$ cat src/rtl/spi_shift_engine.sv
// spi_shift_engine: full-duplex SPI master shift engine.
// All CPOL/CPHA modes, selectable bit order, registered pins.
module spi_shift_engine #(
  parameter int DATA_W    = 8,
  parameter int DIV_W     = 8,
  parameter bit LSB_FIRST = 1'b1
) (
  input  logic              CLK,
  input  logic              CLR_N,
  input  logic [DATA_W-1:0] TX_DATA,
  input  logic              TX_VALID,
  output logic              TX_READY,
  input  logic              CPOL,
  input  logic              CPHA,
  input  logic [DIV_W-1:0]  DIV,
  output logic [DATA_W-1:0] RX_DATA,
  output logic              RX_VALID,
  output logic              BUSY,
  output logic              SCLK,
  output logic              MOSI,
  input  logic              MISO,
  output logic              CS_N
);

  localparam int IW = $clog2(DATA_W);
  localparam int EW = $clog2(2*DATA_W+1);
  localparam logic [EW-1:0] LAST = EW'(2*DATA_W);

  typedef enum logic [2:0] {
    IDLE,
    LEAD,
    XFER,
    TRAIL,
    DONE
  } state_t;

  state_t            state_q, state_d;
  logic [DIV_W-1:0]  cnt_q, cnt_d;
  logic [EW-1:0]     edge_q, edge_d;
  logic [DATA_W-1:0] tx_q, tx_d;
  logic [DATA_W-1:0] rx_sh_q, rx_sh_d;
  logic              cpol_q, cpol_d;
  logic              cpha_q, cpha_d;
  logic [DIV_W-1:0]  div_q, div_d;
  logic              sclk_q, sclk_d;
  logic              mosi_q, mosi_d;
  logic              cs_n_q, cs_n_d;
  logic [DATA_W-1:0] rx_data_q, rx_data_d;
  logic              rx_valid_q, rx_valid_d;
  logic              ready_q, ready_d;
  logic              busy_q, busy_d;
  logic              tick;
  logic              do_edge;
  logic [IW-1:0]     samp_i;
  logic [IW-1:0]     drv_i;

  function automatic logic [IW-1:0] pos(
    input logic [IW-1:0] i
  );
    pos = LSB_FIRST ? i : IW'(DATA_W-1) - i;
  endfunction

  always_comb begin
    state_d    = state_q;
    cnt_d      = cnt_q;
    edge_d     = edge_q;
    tx_d       = tx_q;
    rx_sh_d    = rx_sh_q;
    cpol_d     = cpol_q;
    cpha_d     = cpha_q;
    div_d      = div_q;
    sclk_d     = sclk_q;
    mosi_d     = mosi_q;
    cs_n_d     = cs_n_q;
    rx_data_d  = rx_data_q;
    rx_valid_d = 1'b0;
    do_edge    = 1'b0;
    tick       = (cnt_q == div_q);
    unique case (state_q)
      IDLE: begin
        sclk_d = CPOL;
        cs_n_d = 1'b1;
        if (TX_VALID && ready_q) begin
          state_d = LEAD;
          tx_d    = TX_DATA;
          cpol_d  = CPOL;
          cpha_d  = CPHA;
          div_d   = DIV;
          cnt_d   = '0;
          edge_d  = '0;
          rx_sh_d = '0;
          cs_n_d  = 1'b0;
          if (!CPHA) mosi_d = TX_DATA[pos('0)];
        end
      end
      LEAD: begin
        cnt_d = tick ? '0 : cnt_q + 1'b1;
        if (tick) begin
          state_d = XFER;
          do_edge = 1'b1;
        end
      end
      XFER: begin
        cnt_d = tick ? '0 : cnt_q + 1'b1;
        if (tick) begin
          if (edge_q == LAST) state_d = TRAIL;
          else do_edge = 1'b1;
        end
      end
      TRAIL: begin
        cnt_d = tick ? '0 : cnt_q + 1'b1;
        if (tick) begin
          state_d    = DONE;
          cs_n_d     = 1'b1;
          rx_data_d  = rx_sh_q;
          rx_valid_d = 1'b1;
        end
      end
      DONE: state_d = IDLE;
      default: state_d = IDLE;
    endcase

    if (do_edge) begin
      edge_d = edge_q + 1'b1;
      sclk_d = ~sclk_q;
    end
    samp_i = IW'((edge_d - 1'b1) >> 1);
    drv_i  = IW'(edge_d >> 1);
    // odd edges lead; sample on lead when CPHA=0, on trail when CPHA=1
    if (do_edge) begin
      if (edge_d[0] ^ cpha_q) rx_sh_d[pos(samp_i)] = MISO;
      else if (cpha_q) mosi_d = tx_q[pos(samp_i)];
      else if (edge_d != LAST) mosi_d = tx_q[pos(drv_i)];
    end

    ready_d = (state_d == IDLE);
    busy_d  = state_d inside {LEAD, XFER, TRAIL};
  end

  always_ff @(posedge CLK or negedge CLR_N) begin
    if (!CLR_N) begin
      state_q    <= IDLE;
      cnt_q      <= '0;
      edge_q     <= '0;
      tx_q       <= '0;
      rx_sh_q    <= '0;
      cpol_q     <= 1'b0;
      cpha_q     <= 1'b0;
      div_q      <= '0;
      sclk_q     <= 1'b0;
      mosi_q     <= 1'b0;
      cs_n_q     <= 1'b1;
      rx_data_q  <= '0;
      rx_valid_q <= 1'b0;
      ready_q    <= 1'b0;
      busy_q     <= 1'b0;
    end else begin
      state_q    <= state_d;
      cnt_q      <= cnt_d;
      edge_q     <= edge_d;
      tx_q       <= tx_d;
      rx_sh_q    <= rx_sh_d;
      cpol_q     <= cpol_d;
      cpha_q     <= cpha_d;
      div_q      <= div_d;
      sclk_q     <= sclk_d;
      mosi_q     <= mosi_d;
      cs_n_q     <= cs_n_d;
      rx_data_q  <= rx_data_d;
      rx_valid_q <= rx_valid_d;
      ready_q    <= ready_d;
      busy_q     <= busy_d;
    end
  end

  assign TX_READY = ready_q;
  assign BUSY     = busy_q;
  assign RX_DATA  = rx_data_q;
  assign RX_VALID = rx_valid_q;
  assign SCLK     = sclk_q;
  assign MOSI     = mosi_q;
  assign CS_N     = cs_n_q;

endmodule

$ cat config.mk
export PLATFORM = asap7
export DESIGN_NAME = spi_shift_engine
export DESIGN_NICKNAME = d
export VERILOG_FILES = /design/src/rtl/spi_shift_engine.sv
export SDC_FILE = /design/constraint.sdc
export NUM_CORES = 1
export LEC_CHECK = 0
export ABC_AREA = 1
export BUFFER_PORTS_ARGS = -buffer_cell BUFx4_ASAP7_75t_R
export CAP_MARGIN = 20
export CORE_AREA = 0.5 0.5 9.1 15.6
export CORNER = BC
export DETAILED_ROUTE_END_ITERATION = 10
export DIE_AREA = 0 0 9.6 16.1
export HOLD_SLACK_MARGIN = 12.0
export SETUP_SLACK_MARGIN = 5.0
export SLEW_MARGIN = 20
export SYNTH_ARGS = -nofsm -noshare
export SYNTH_HDL_FRONTEND = slang
export SYNTH_SLANG_ARGS = --single-unit
$ cat constraint.sdc
# times in ps, capacitances in fF
create_clock -name CLK -period 290 [get_ports CLK]
set_clock_uncertainty 5 [all_clocks]
set_input_delay 58 -clock CLK [delete_from_list [all_inputs] [get_ports CLK]]
set_output_delay 58 -clock CLK [all_outputs]
set_load 3 [all_outputs]
==> metrics.sh, run 1 <==
YOSYS.AREA.TOP_TYPE_SHARE_PCT=41.1
ANT_NETS=0
CLOCK_TREE.HTREE_LEVEL_COUNT=2
ROUTED.TOP_LAYER='M5'
SYNTHTOPCELLSBYCOUNT='67 x NOR2x1_ASAP7_75t_R, 54 x DFFASRHQNx1_ASAP7_75t_R, 52 x INVx1_ASAP7_75t_R, 34 x NAND2x1_ASAP7_75t_R, 32 x AO21x1_ASAP7_75t_R'
CLKTRANSATPATHREGS_PS=24
OUTCOME='finished, final reports clean'
IO_PINS=36
WORST_PIN_SLEW_PS=105
SYNTH_AREA_LEADER_CELL='DFFASRHQNx1_ASAP7_75t_R'
DRTITER0DRC=23
REG2REG_FROM='state_q[1]'
POST_ROUTE_CELLS_DRIVE_ABOVE_1_SHARE_PCT=29.0
VIA_PER_INST=5.57
FMAX_MHz=3500
POWERDENSITY_nW_PER_UM2=6170
DIE_AREA_UM2=155
GRT_UTIL_ALL_LAYERS_PCT=8.09
POWER_mW=0.383
NUMBER_OF_CELLS_IN_THE_FINISHED_LAYOUT_APART_FROM_FILLERS=597
GRT_PASS1_VIAS=3341
WORST-ENDPOINT-REQUIRED_PS=318
LAYOUT_WORST_PATH_CYCLE_SHARE_PCT=98.5
SLEW-LIMIT-HEADROOM_PCT=67.3
SETUP.WORST_PATH.END='rx_sh_q[0]'
SYN_INST=368
CTS.PATH.MAX_BUFFERS=2
HOLD_VIOLATION_COUNT_IN_THE_FINAL_REPORT=0
ENDPOINT_KIND='register'
PLACE_HPWL_UM=748
NETLIST_AREA_UM2=49.8
FLOORPLAN.DIE.WIDTH_UM=9.60
M2WIRELENGTH_UM=306
DP_CELLS=584
MOST_FREQUENT_CELL_AFTER_SYNTHESIS='NOR2x1_ASAP7_75t_R'
CRITICAL_PATH_PEAK_FANOUT=5
YS.WARNINGS.COUNT=1
IO_BUFFER_COUNT=35
LAYOUT-AREA-OVERHEAD-VS-SYNTH_PCT=24.6
POST_SYNTH_MAIN_AREA_CONTRIBUTORS='DFFASRHQNx1_ASAP7_75t_R 41%, NOR2x1_ASAP7_75t_R 12%, NAND2x1_ASAP7_75t_R 6.0%'
FLOPS_LATCHES_SYNTH=54
RR_ENDPOINT='rx_sh_q[0]'
WL_M3_UM=576
IRDROPWORSTVDD_mV=3.08
WORSTSETUPPATHTYPE='reg -> reg'
TIMING.REG2REG.SETUP_SLACK_PS=4
FINALNETCOUNT=508
CP.ARRIVAL_PS=314
POST_CTS_HOLD_BUFFER_COUNT=0
RSZ_0062_RAISED_AFTER_GLOBAL_ROUTING='yes'
DRC=0
WORSTSETUPSTARTPOINTTYPE='register'
WEIGHTED_CONGESTION_REPORTED_AT_THE_END_OF_ROUTABILITY_DRIVEN_PLACEMENT=0.529
REG2REG_DEPTH=12
DRT_FIRST_PASS_ITERS=4
HOLD_CLASS='in -> async'
WORSTSKEWPAIRLATENCY_PS=46
FIN_CRIT_PS=286
GRT_PASS1_WL_UM=1560
SYNTHFLOPTYPE='DFFASRHQNx1_ASAP7_75t_R'
SETUP_VIOL=0
TIMING.FINAL.MAX_SLEW_VIOLATIONS=0
CTS_BUFFERS=5
POWER.STATIC_LEAKAGE_nW=38.4
INITIAL_UTILIZATION_PCT=39.3
SYNTH.AVG_CELL_AREA_UM2=0.135
DRT-WIRELENGTH-PER-CELL_UM=1.59
ANTENNA_CELLS=0
CLOCK_TREE_ROOT='BUFx4_ASAP7_75t_R'
TRITONCTS='built'
GRT_REMAINING_OVERFLOW=0
POSTSYNTH.ASYNCRESETSHARE_PCT=100
TOTAL_M4_WIRELENGTH_AFTER_DETAILED_ROUTING_UM=34
TOTAL_NUMBER_OF_PLACEMENT_ROWS=55
MAX_CAP_VIOLATIONS=0
SYNTH_SEQUENTIAL_AREA_RATIO_PCT=41.1
FLOORPLAN.CORE_AREA_UM2=127
NETLIST_CELL_TYPES=30
WORSTSETUPSTARTPOINT='state_q[1]'
CLKSINKCOUNT=54
LARGEST_NET_DEGREE_AT_THE_START_OF_GLOBAL_ROUTING=55
NUM_VIAS=3327
DETAIL_ROUTE.WIRELENGTH_UM=948
DIE_H_UM=16.1
-- cell usage in the layout (no fill, tap or decap) --
master / count
NOR2x1_ASAP7_75t_R: 66
DFFASRHQNx1_ASAP7_75t_R: 54
TIEHIx1_ASAP7_75t_R: 54
INVx1_ASAP7_75t_R: 52
BUFx4_ASAP7_75t_R: 40
NAND2x1_ASAP7_75t_R: 32
AO21x1_ASAP7_75t_R: 32
BUFx3_ASAP7_75t_R: 29
AND3x1_ASAP7_75t_R: 18
OAI21x1_ASAP7_75t_R: 16
OA21x2_ASAP7_75t_R: 11
XOR2x2_ASAP7_75t_R: 10
NOR2x2_ASAP7_75t_R: 9
XNOR2x2_ASAP7_75t_R: 8
NAND2x2_ASAP7_75t_R: 8
AO21x2_ASAP7_75t_R: 8
AOI21x1_ASAP7_75t_R: 7
AND2x2_ASAP7_75t_R: 6
NAND3x1_ASAP7_75t_R: 5
XOR2x1_ASAP7_75t_R: 4
INVx2_ASAP7_75t_R: 3
AND3x4_ASAP7_75t_R: 2
AO32x1_ASAP7_75t_R: 2
NOR3x1_ASAP7_75t_R: 1
INVx3_ASAP7_75t_R: 1
AND2x4_ASAP7_75t_R: 1
OR2x2_ASAP7_75t_R: 1
AO221x1_ASAP7_75t_R: 1
OR4x1_ASAP7_75t_R: 1
OR5x1_ASAP7_75t_R: 1
OA211x2_ASAP7_75t_R: 1
INVx5_ASAP7_75t_R: 1
INVx4_ASAP7_75t_R: 1
BUFx8_ASAP7_75t_R: 1
-- worst max-delay path, stage by stage (launching register included) --
cell and delay (ps):
DFFASRHQNx1_ASAP7_75t_R 49, INVx1_ASAP7_75t_R 12, AND3x1_ASAP7_75t_R 24, INVx1_ASAP7_75t_R 10
OAI21x1_ASAP7_75t_R 21, INVx2_ASAP7_75t_R 15, OAI21x1_ASAP7_75t_R 19, NAND2x2_ASAP7_75t_R 15
NAND2x2_ASAP7_75t_R 18, XOR2x1_ASAP7_75t_R 31, NOR2x1_ASAP7_75t_R 18, NAND2x1_ASAP7_75t_R 15
AO21x2_ASAP7_75t_R 17
-- cell families after synthesis --
logic type,count (synthesis),synth area share [%]
flops,54,41.1
xor+xnor,22,7.21
buf+inv,62,5.95
simple gates,151,29.7
compound gates,78,15.9
other cells,1,0.0879
-- how the worst min path moves through the flow --
| stage | from | endpoint | slack, ps | depth (start not counted) |
|---|---|---|---|---|
| finish | CLR_N | tx_q[7] | 23 | 1 |
| global route | DIV[5] | div_q[5] | 20 | 2 |
| CTS | DIV[7] | div_q[7] | 23 | 2 |
| detailed placement | SCLK | SCLK | 42 | 2 |
| global placement | SCLK | SCLK | 42 | 2 |
| floorplan | CLR_N | CS_N | 27 | 0 |
-- through the flow --
| step | cell area [um^2] | hold slack, ps | setup WS (ps) | utilization (%) | setup TNS (ps) |
|---|---|---|---|---|---|
| after global routing | 62.0 | 20.5 | -5.82 | 49.0 | -33.5 |
| after detailed placement | 60.5 | 41.6 | -0.403 | 47.8 | -0.403 |
| after floorplan | 52.1 | 27.2 | -3.39 | - | -6.92 |
| after CTS | 62.0 | 22.6 | 3.84 | 48.9 | 0 |
| after global placement | 60.5 | 41.6 | -0.735 | 47.8 | -0.735 |
| final | 62.0 | 22.6 | 4.31 | 49.0 | 0 |
-- layout make-up --
class                      instances  area [um^2]
timing repair buffer              64         6.11
inverter                          56         2.52
multi-input combinational        251         26.5
fill                             671         64.7
tap                              110         3.21
clock inverter                     2        0.190
clock buffer                       6        0.685
tie                               54         2.36
sequential                        54         20.5
-- power by group --
part | internal (mW) | total [mW] | switching [mW]
sequential | 0.200 | 0.200 | 0
combinational | 0.00881 | 0.0238 | 0.0149
clock | 0.0625 | 0.159 | 0.0968
-- per-layer routing --
layer	vias to the layer above	GRT usage [%]
M7	-	0
M5	0	2.59
M6	0	0
M2	1865	14.7
M4	32	1.56
M1	1332	-
M3	98	19.7
-- registers in the layout, indices dropped and copies added (netlist names) --
register / cells
cpha_q: 1
MOSI: 1
rx_sh_q: 8
CS_N: 1
RX_VALID: 1
edge_q: 5
tx_q: 8
div_q: 8
TX_READY: 1
BUSY: 1
state_q: 2
cnt_q: 8
SCLK: 1
RX_DATA: 8
-- what timing repair did --
action,in CTS,in global routing
setup buffers,5,0
resized for setup,2,1
pin swaps,4,2
endpoints found under the setup margin,9,9
Note: power is estimated with default switching activity, not from simulation.
==> inputs of run 2 (changes only) <==
Settings changed: CORE_AREA 0.5 0.5 9.1 15.6 to 0.5 0.5 7.9 13.6, DIE_AREA 0 0 9.6 16.1 to 0 0 8.4 14.1, PLACE_DENSITY set to 0.76.
==> metrics.sh, run 2 (same netlist as run 1, synthesis figures left out) <==
NUMBER_OF_CELLS_IN_THE_FINISHED_LAYOUT_APART_FROM_FILLERS=587
SETUP_VIOL=0
DIE_AREA_UM2=118
TIMING.FINAL.MAX_SLEW_VIOLATIONS=0
FIN_CRIT_PS=286
ENDPOINT_KIND='register'
MAX_CAP_VIOLATIONS=0
DPL_WORST_SLACK_PS=2.87
WORST-ENDPOINT-REQUIRED_PS=317
DRT_FIRST_PASS_ITERS=4
POST-ROUTE-CELL-AREA_UM2=62.0
M2WIRELENGTH_UM=274
LAYOUT.CELLS.MOST_COMMON_LIST='67 x NOR2x1_ASAP7_75t_R, 54 x DFFASRHQNx1_ASAP7_75t_R, 54 x TIEHIx1_ASAP7_75t_R'
CTS_BUFFERS=5
CTS.PATH.MAX_BUFFERS=2
CLKSINKCOUNT=54
CLOCK_TREE.HTREE_LEVEL_COUNT=2
POST_DP_CELL_AREA_UM2=60.0
LAYOUT-AREA-OVERHEAD-VS-SYNTH_PCT=24.5
FMAX_MHz=3500
DRC=0
ANTENNA_CELLS=0
REG2REG_DEPTH=13
CRITICAL_PATH_PEAK_FANOUT=6
INITIAL_UTILIZATION_PCT=52.3
GRT_UTIL_ALL_LAYERS_PCT=10.3
HOLD_WS_PS=16.4
GRT_REMAINING_OVERFLOW=0
FLOORPLAN.DIE.WIDTH_UM=8.40
DETAIL_ROUTE.WIRELENGTH_UM=893
WORST_PIN_SLEW_PS=125
POWERDENSITY_nW_PER_UM2=6180
IO_BUFFER_COUNT=35
FINALNETCOUNT=512
WORSTSKEWPAIRLATENCY_PS=45
GRT_PASS1_VIAS=3396
POWER.STATIC_LEAKAGE_nW=39.0
DRTITER0DRC=69
SLEW-LIMIT-HEADROOM_PCT=60.8
LARGEST_NET_DEGREE_AT_THE_START_OF_GLOBAL_ROUTING=55
LAYOUT_WORST_PATH_CYCLE_SHARE_PCT=98.6
TOTAL_NUMBER_OF_PLACEMENT_ROWS=48
WORSTSETUPSTARTPOINTTYPE='register'
OUTCOME='finished, final reports clean'
TRITONCTS='built'
GRT_PASS1_WL_UM=1500
RSZ_0062_RAISED_AFTER_GLOBAL_ROUTING='yes'
NUM_VIAS=3341
IO_PINS=36
DRT-WIRELENGTH-PER-CELL_UM=1.52
TOTAL_M4_WIRELENGTH_AFTER_DETAILED_ROUTING_UM=40
HOLD_VIOLATION_COUNT_IN_THE_FINAL_REPORT=0
FLOORPLAN.CORE_AREA_UM2=95.2
POST_CTS_HOLD_BUFFER_COUNT=0
CP.ARRIVAL_PS=313
HOLD_CLASS='in -> async'
CLOCK_TREE_ROOT='BUFx4_ASAP7_75t_R'
POST-ROUTE-WORST-SETUP-SLACK_PS=3.96
DP_CELLS=568
WEIGHTED_CONGESTION_REPORTED_AT_THE_END_OF_ROUTABILITY_DRIVEN_PLACEMENT=0.535
ANT_NETS=0
WORSTSETUPPATHTYPE='reg -> reg'
POST_ROUTE_CELLS_DRIVE_ABOVE_1_SHARE_PCT=29.3
CLKTRANSATPATHREGS_PS=23
DIE_H_UM=14.1
IRDROPWORSTVDD_mV=2.95
MOSTFREQUENTLAYOUTCELL='NOR2x1_ASAP7_75t_R'
PLACE_HPWL_UM=713
VIA_PER_INST=5.69
POWER_mW=0.383
WL_M3_UM=545
[run 2: cell count changes in the layout (fill, tap and decap cells not counted)]
cell	delta
NOR2x1_ASAP7_75t_R	+1
BUFx3_ASAP7_75t_R	+3
INVx4_ASAP7_75t_R	-1
BUFx4f_ASAP7_75t_R	+1
NOR2x2_ASAP7_75t_R	-1
INVx5_ASAP7_75t_R	+1
[run 2: per-stage QoR]
stage               utilization (%)  setup TNS, ps
floorplan                         -          -6.92
global placement               63.0              0
detailed placement             63.0              0
CTS                            64.4              0
global route                   65.1          -32.1
finish                         65.1              0
[run 2: worst max-delay path, stage by stage, from the launching register on]
cell and delay, ps:
DFFASRHQNx1_ASAP7_75t_R 54, XOR2x2_ASAP7_75t_R 29, NOR2x1_ASAP7_75t_R 8, NAND2x1_ASAP7_75t_R 14
NOR2x2_ASAP7_75t_R 17, NAND2x2_ASAP7_75t_R 24, NOR2x2_ASAP7_75t_R 13, NOR2x2_ASAP7_75t_R 19
INVx3_ASAP7_75t_R 8, XOR2x2_ASAP7_75t_R 24, AO21x1_ASAP7_75t_R 21, NAND3x1_ASAP7_75t_R 11
AOI21x1_ASAP7_75t_R 11, OAI21x1_ASAP7_75t_R 9
[run 2: worst paths after layout]
kind,startpoint,to,slack [ps]
max,div_q[5],MOSI,4
min,CLR_N,TX_READY,16
max reg2reg,div_q[5],MOSI,4
min reg2reg,SCLK,SCLK,43
max in group asynchronous,CLR_N,CS_N,216
min in group CLK,DIV[7],div_q[7],23
[run 2: what timing repair did]
| item | in CTS | in global routing |
|---|---|---|
| gates resized for setup | 1 | 2 |
| endpoints found under the setup margin | 9 | 9 |
| pin swaps | 2 | 6 |
| setup buffers | 5 | 6 |
[run 2: area by class of cell]
class	instances	area, um^2
Clock inverter	2	0.204
Inverter	56	2.52
Tap cell	96	2.80
Tie cell	54	2.36
Multi-Input combinational cell	251	26.4
Sequential cell	54	20.5
Clock buffer	6	0.685
Fill cell	533	33.2
Timing Repair Buffer	68	6.49
[run 2: report_power, final]
| part | total [mW] | internal [mW] | switching [mW] |
|---|---|---|---|
| registers | 0.200 | 0.200 | 0 |
| clock network | 0.159 | 0.0633 | 0.0960 |
| logic | 0.0236 | 0.00881 | 0.0148 |
| total | 0.383 | 0.272 | 0.111 |
[run 2: layer usage]
layer	global-route usage [%]	share of wire [%]
M3	25.1	61
M6	0	0
M5	3.45	3.7
M4	1.66	4.5
M2	18.8	31
M7	0	0
==> inputs of run 3 (changes only) <==
Settings changed: CORE_AREA 0.5 0.5 7.9 13.6 to 0.5 0.5 10.3 10.5, DIE_AREA 0 0 8.4 14.1 to 0 0 10.8 11.
==> metrics.sh, run 3 (same netlist as run 1, synthesis figures left out) <==
OUTCOME='finished, final reports clean'
FMAX_MHz=3500
FLOORPLAN.CORE_AREA_UM2=94.5
DRTITER0DRC=62
DRT_FIRST_PASS_ITERS=4
IO_BUFFER_COUNT=35
RR_ENDPOINT='rx_sh_q[2]'
DIE_H_UM=11
WORSTSETUPSTARTPOINTTYPE='register'
FIN_CRIT_PS=286
SLEW-LIMIT-HEADROOM_PCT=65.6
WORSTSETUPSTARTPOINT='state_q[1]'
PLACE_HPWL_UM=683
GRT_PASS1_VIAS=3347
NUM_VIAS=3390
MAX_CAP_VIOLATIONS=0
HOLD_WS_PS=18.3
TOTAL_M4_WIRELENGTH_AFTER_DETAILED_ROUTING_UM=53
SETUP_VIOL=0
WORSTSKEWPAIRLATENCY_PS=45
ANTENNA_CELLS=0
POST-ROUTE-CELL-AREA_UM2=61.5
POST_CTS_HOLD_BUFFER_COUNT=0
FLOORPLAN.DIE.WIDTH_UM=10.8
CLKTRANSATPATHREGS_PS=37
INITIAL_UTILIZATION_PCT=52.7
DRC=0
CLKSINKCOUNT=54
HOLD_VIOLATION_COUNT_IN_THE_FINAL_REPORT=0
LAYOUT_WORST_PATH_CYCLE_SHARE_PCT=98.5
IRDROPWORSTVDD_mV=2.49
DRT-WIRELENGTH-PER-CELL_UM=1.54
LAYOUT.CELLS.MOST_COMMON_LIST='66 x NOR2x1_ASAP7_75t_R, 54 x DFFASRHQNx1_ASAP7_75t_R, 54 x TIEHIx1_ASAP7_75t_R'
WORST_PIN_SLEW_PS=110
GRT_UTIL_ALL_LAYERS_PCT=9.71
GRT_REMAINING_OVERFLOW=0
WORSTSETUPPATHTYPE='reg -> reg'
DIE_AREA_UM2=119
CTS_BUFFERS=5
TIMING.REG2REG.SETUP_SLACK_PS=4
TRITONCTS='built'
POST_ROUTE_CELLS_DRIVE_ABOVE_1_SHARE_PCT=30.1
LARGEST_NET_DEGREE_AT_THE_START_OF_GLOBAL_ROUTING=55
M2WIRELENGTH_UM=311
CLOCK_TREE.HTREE_LEVEL_COUNT=2
SETUP.WORST_PATH.END='rx_sh_q[2]'
FINALNETCOUNT=516
WEIGHTED_CONGESTION_REPORTED_AT_THE_END_OF_ROUTABILITY_DRIVEN_PLACEMENT=0.515
ANT_NETS=0
CRITICAL_PATH_PEAK_FANOUT=6
RSZ_0062_RAISED_AFTER_GLOBAL_ROUTING='yes'
POWER.STATIC_LEAKAGE_nW=39.1
CP.ARRIVAL_PS=313
IO_PINS=36
CTS.PATH.MAX_BUFFERS=2
REG2REG_DEPTH=14
ROUTED.TOP_LAYER='M5'
HOLD_CLASS='in -> async'
CLOCK_TREE_ROOT='BUFx2_ASAP7_75t_R'
GRT_PASS1_WL_UM=1460
VIA_PER_INST=5.98
WL_M3_UM=491
TIMING.FINAL.MAX_SLEW_VIOLATIONS=0
POWERDENSITY_nW_PER_UM2=5740
FINISH.UTILIZATION_PCT=65.0
POST_DP_CELL_AREA_UM2=59.3
REG2REG_FROM='state_q[1]'
TOTAL_NUMBER_OF_PLACEMENT_ROWS=36
MOSTFREQUENTLAYOUTCELL='NOR2x1_ASAP7_75t_R'
ENDPOINT_KIND='register'
DETAIL_ROUTE.WIRELENGTH_UM=874
WORST-ENDPOINT-REQUIRED_PS=318
LAYOUT-AREA-OVERHEAD-VS-SYNTH_PCT=23.5
-- run 3: how the worst min path moves through the flow --
| stage | start | to | slack (ps) | depth (start not counted) |
|---|---|---|---|---|
| 6_report | CLR_N | tx_q[7] | 18 | 1 |
| 5_1_grt | TX_DATA[0] | tx_q[0] | 19 | 2 |
| 4_1_cts | CLR_N | tx_q[7] | 21 | 1 |
| 3_5_place_dp | SCLK | SCLK | 43 | 2 |
| 3_3_place_gp | SCLK | SCLK | 42 | 2 |
| 2_1_floorplan | CLR_N | CS_N | 27 | 0 |
-- run 3: critical path, stage by stage, from the launching register on --
cell	delay (ps)
DFFASRHQNx1_ASAP7_75t_R	51
INVx1_ASAP7_75t_R	12
AND3x1_ASAP7_75t_R	24
INVx1_ASAP7_75t_R	10
OAI21x1_ASAP7_75t_R	16
BUFx3_ASAP7_75t_R	18
NAND2x2_ASAP7_75t_R	14
NOR2x2_ASAP7_75t_R	12
NOR2x2_ASAP7_75t_R	16
NAND2x1_ASAP7_75t_R	18
NOR2x2_ASAP7_75t_R	12
NOR2x2_ASAP7_75t_R	14
AND2x4_ASAP7_75t_R	20
AND3x1_ASAP7_75t_R	18
AO21x2_ASAP7_75t_R	12
-- run 3: metrics by stage --
stage               TNS, ps  setup slack (ps)  power, mW  instances
floorplan             -6.92             -3.39      0.214        421
global placement          0              5.37      0.230        544
detailed placement        0              3.64      0.230        544
CTS                       0              5.37      0.357        562
global route          -23.6             -3.89      0.364        567
finish                    0              4.40      0.353        567
-- run 3: power breakdown --
part	total, mW	internal, mW	switching (mW)
Combinational	0.0237	0.00881	0.0148
Clock	0.129	0.0327	0.0967
Sequential	0.200	0.200	0
Total	0.353	0.241	0.111
-- run 3: timing repair --
action,4_1_cts,5_1_grt
setup endpoints to repair,9,9
pin swaps,7,9
setup buffers,10,5
resized for setup,1,2
-- run 3: metal layers --
layer	vias up	track usage, %
M4	25	1.83
M2	1885	21.4
M5	0	2.06
M7	-	0
M3	134	21.7
M6	0	0
M1	1346	-
-- run 3: final cells by class --
class                      instances  area (um^2)
timing repair buffer              72         6.81
tap                               72         2.10
tie                               54         2.36
multi-input combinational        251         26.6
clock buffer                       5        0.365
fill                             526         33.0
sequential                        54         20.5
clock inverter                     3        0.277
inverter                          56         2.52
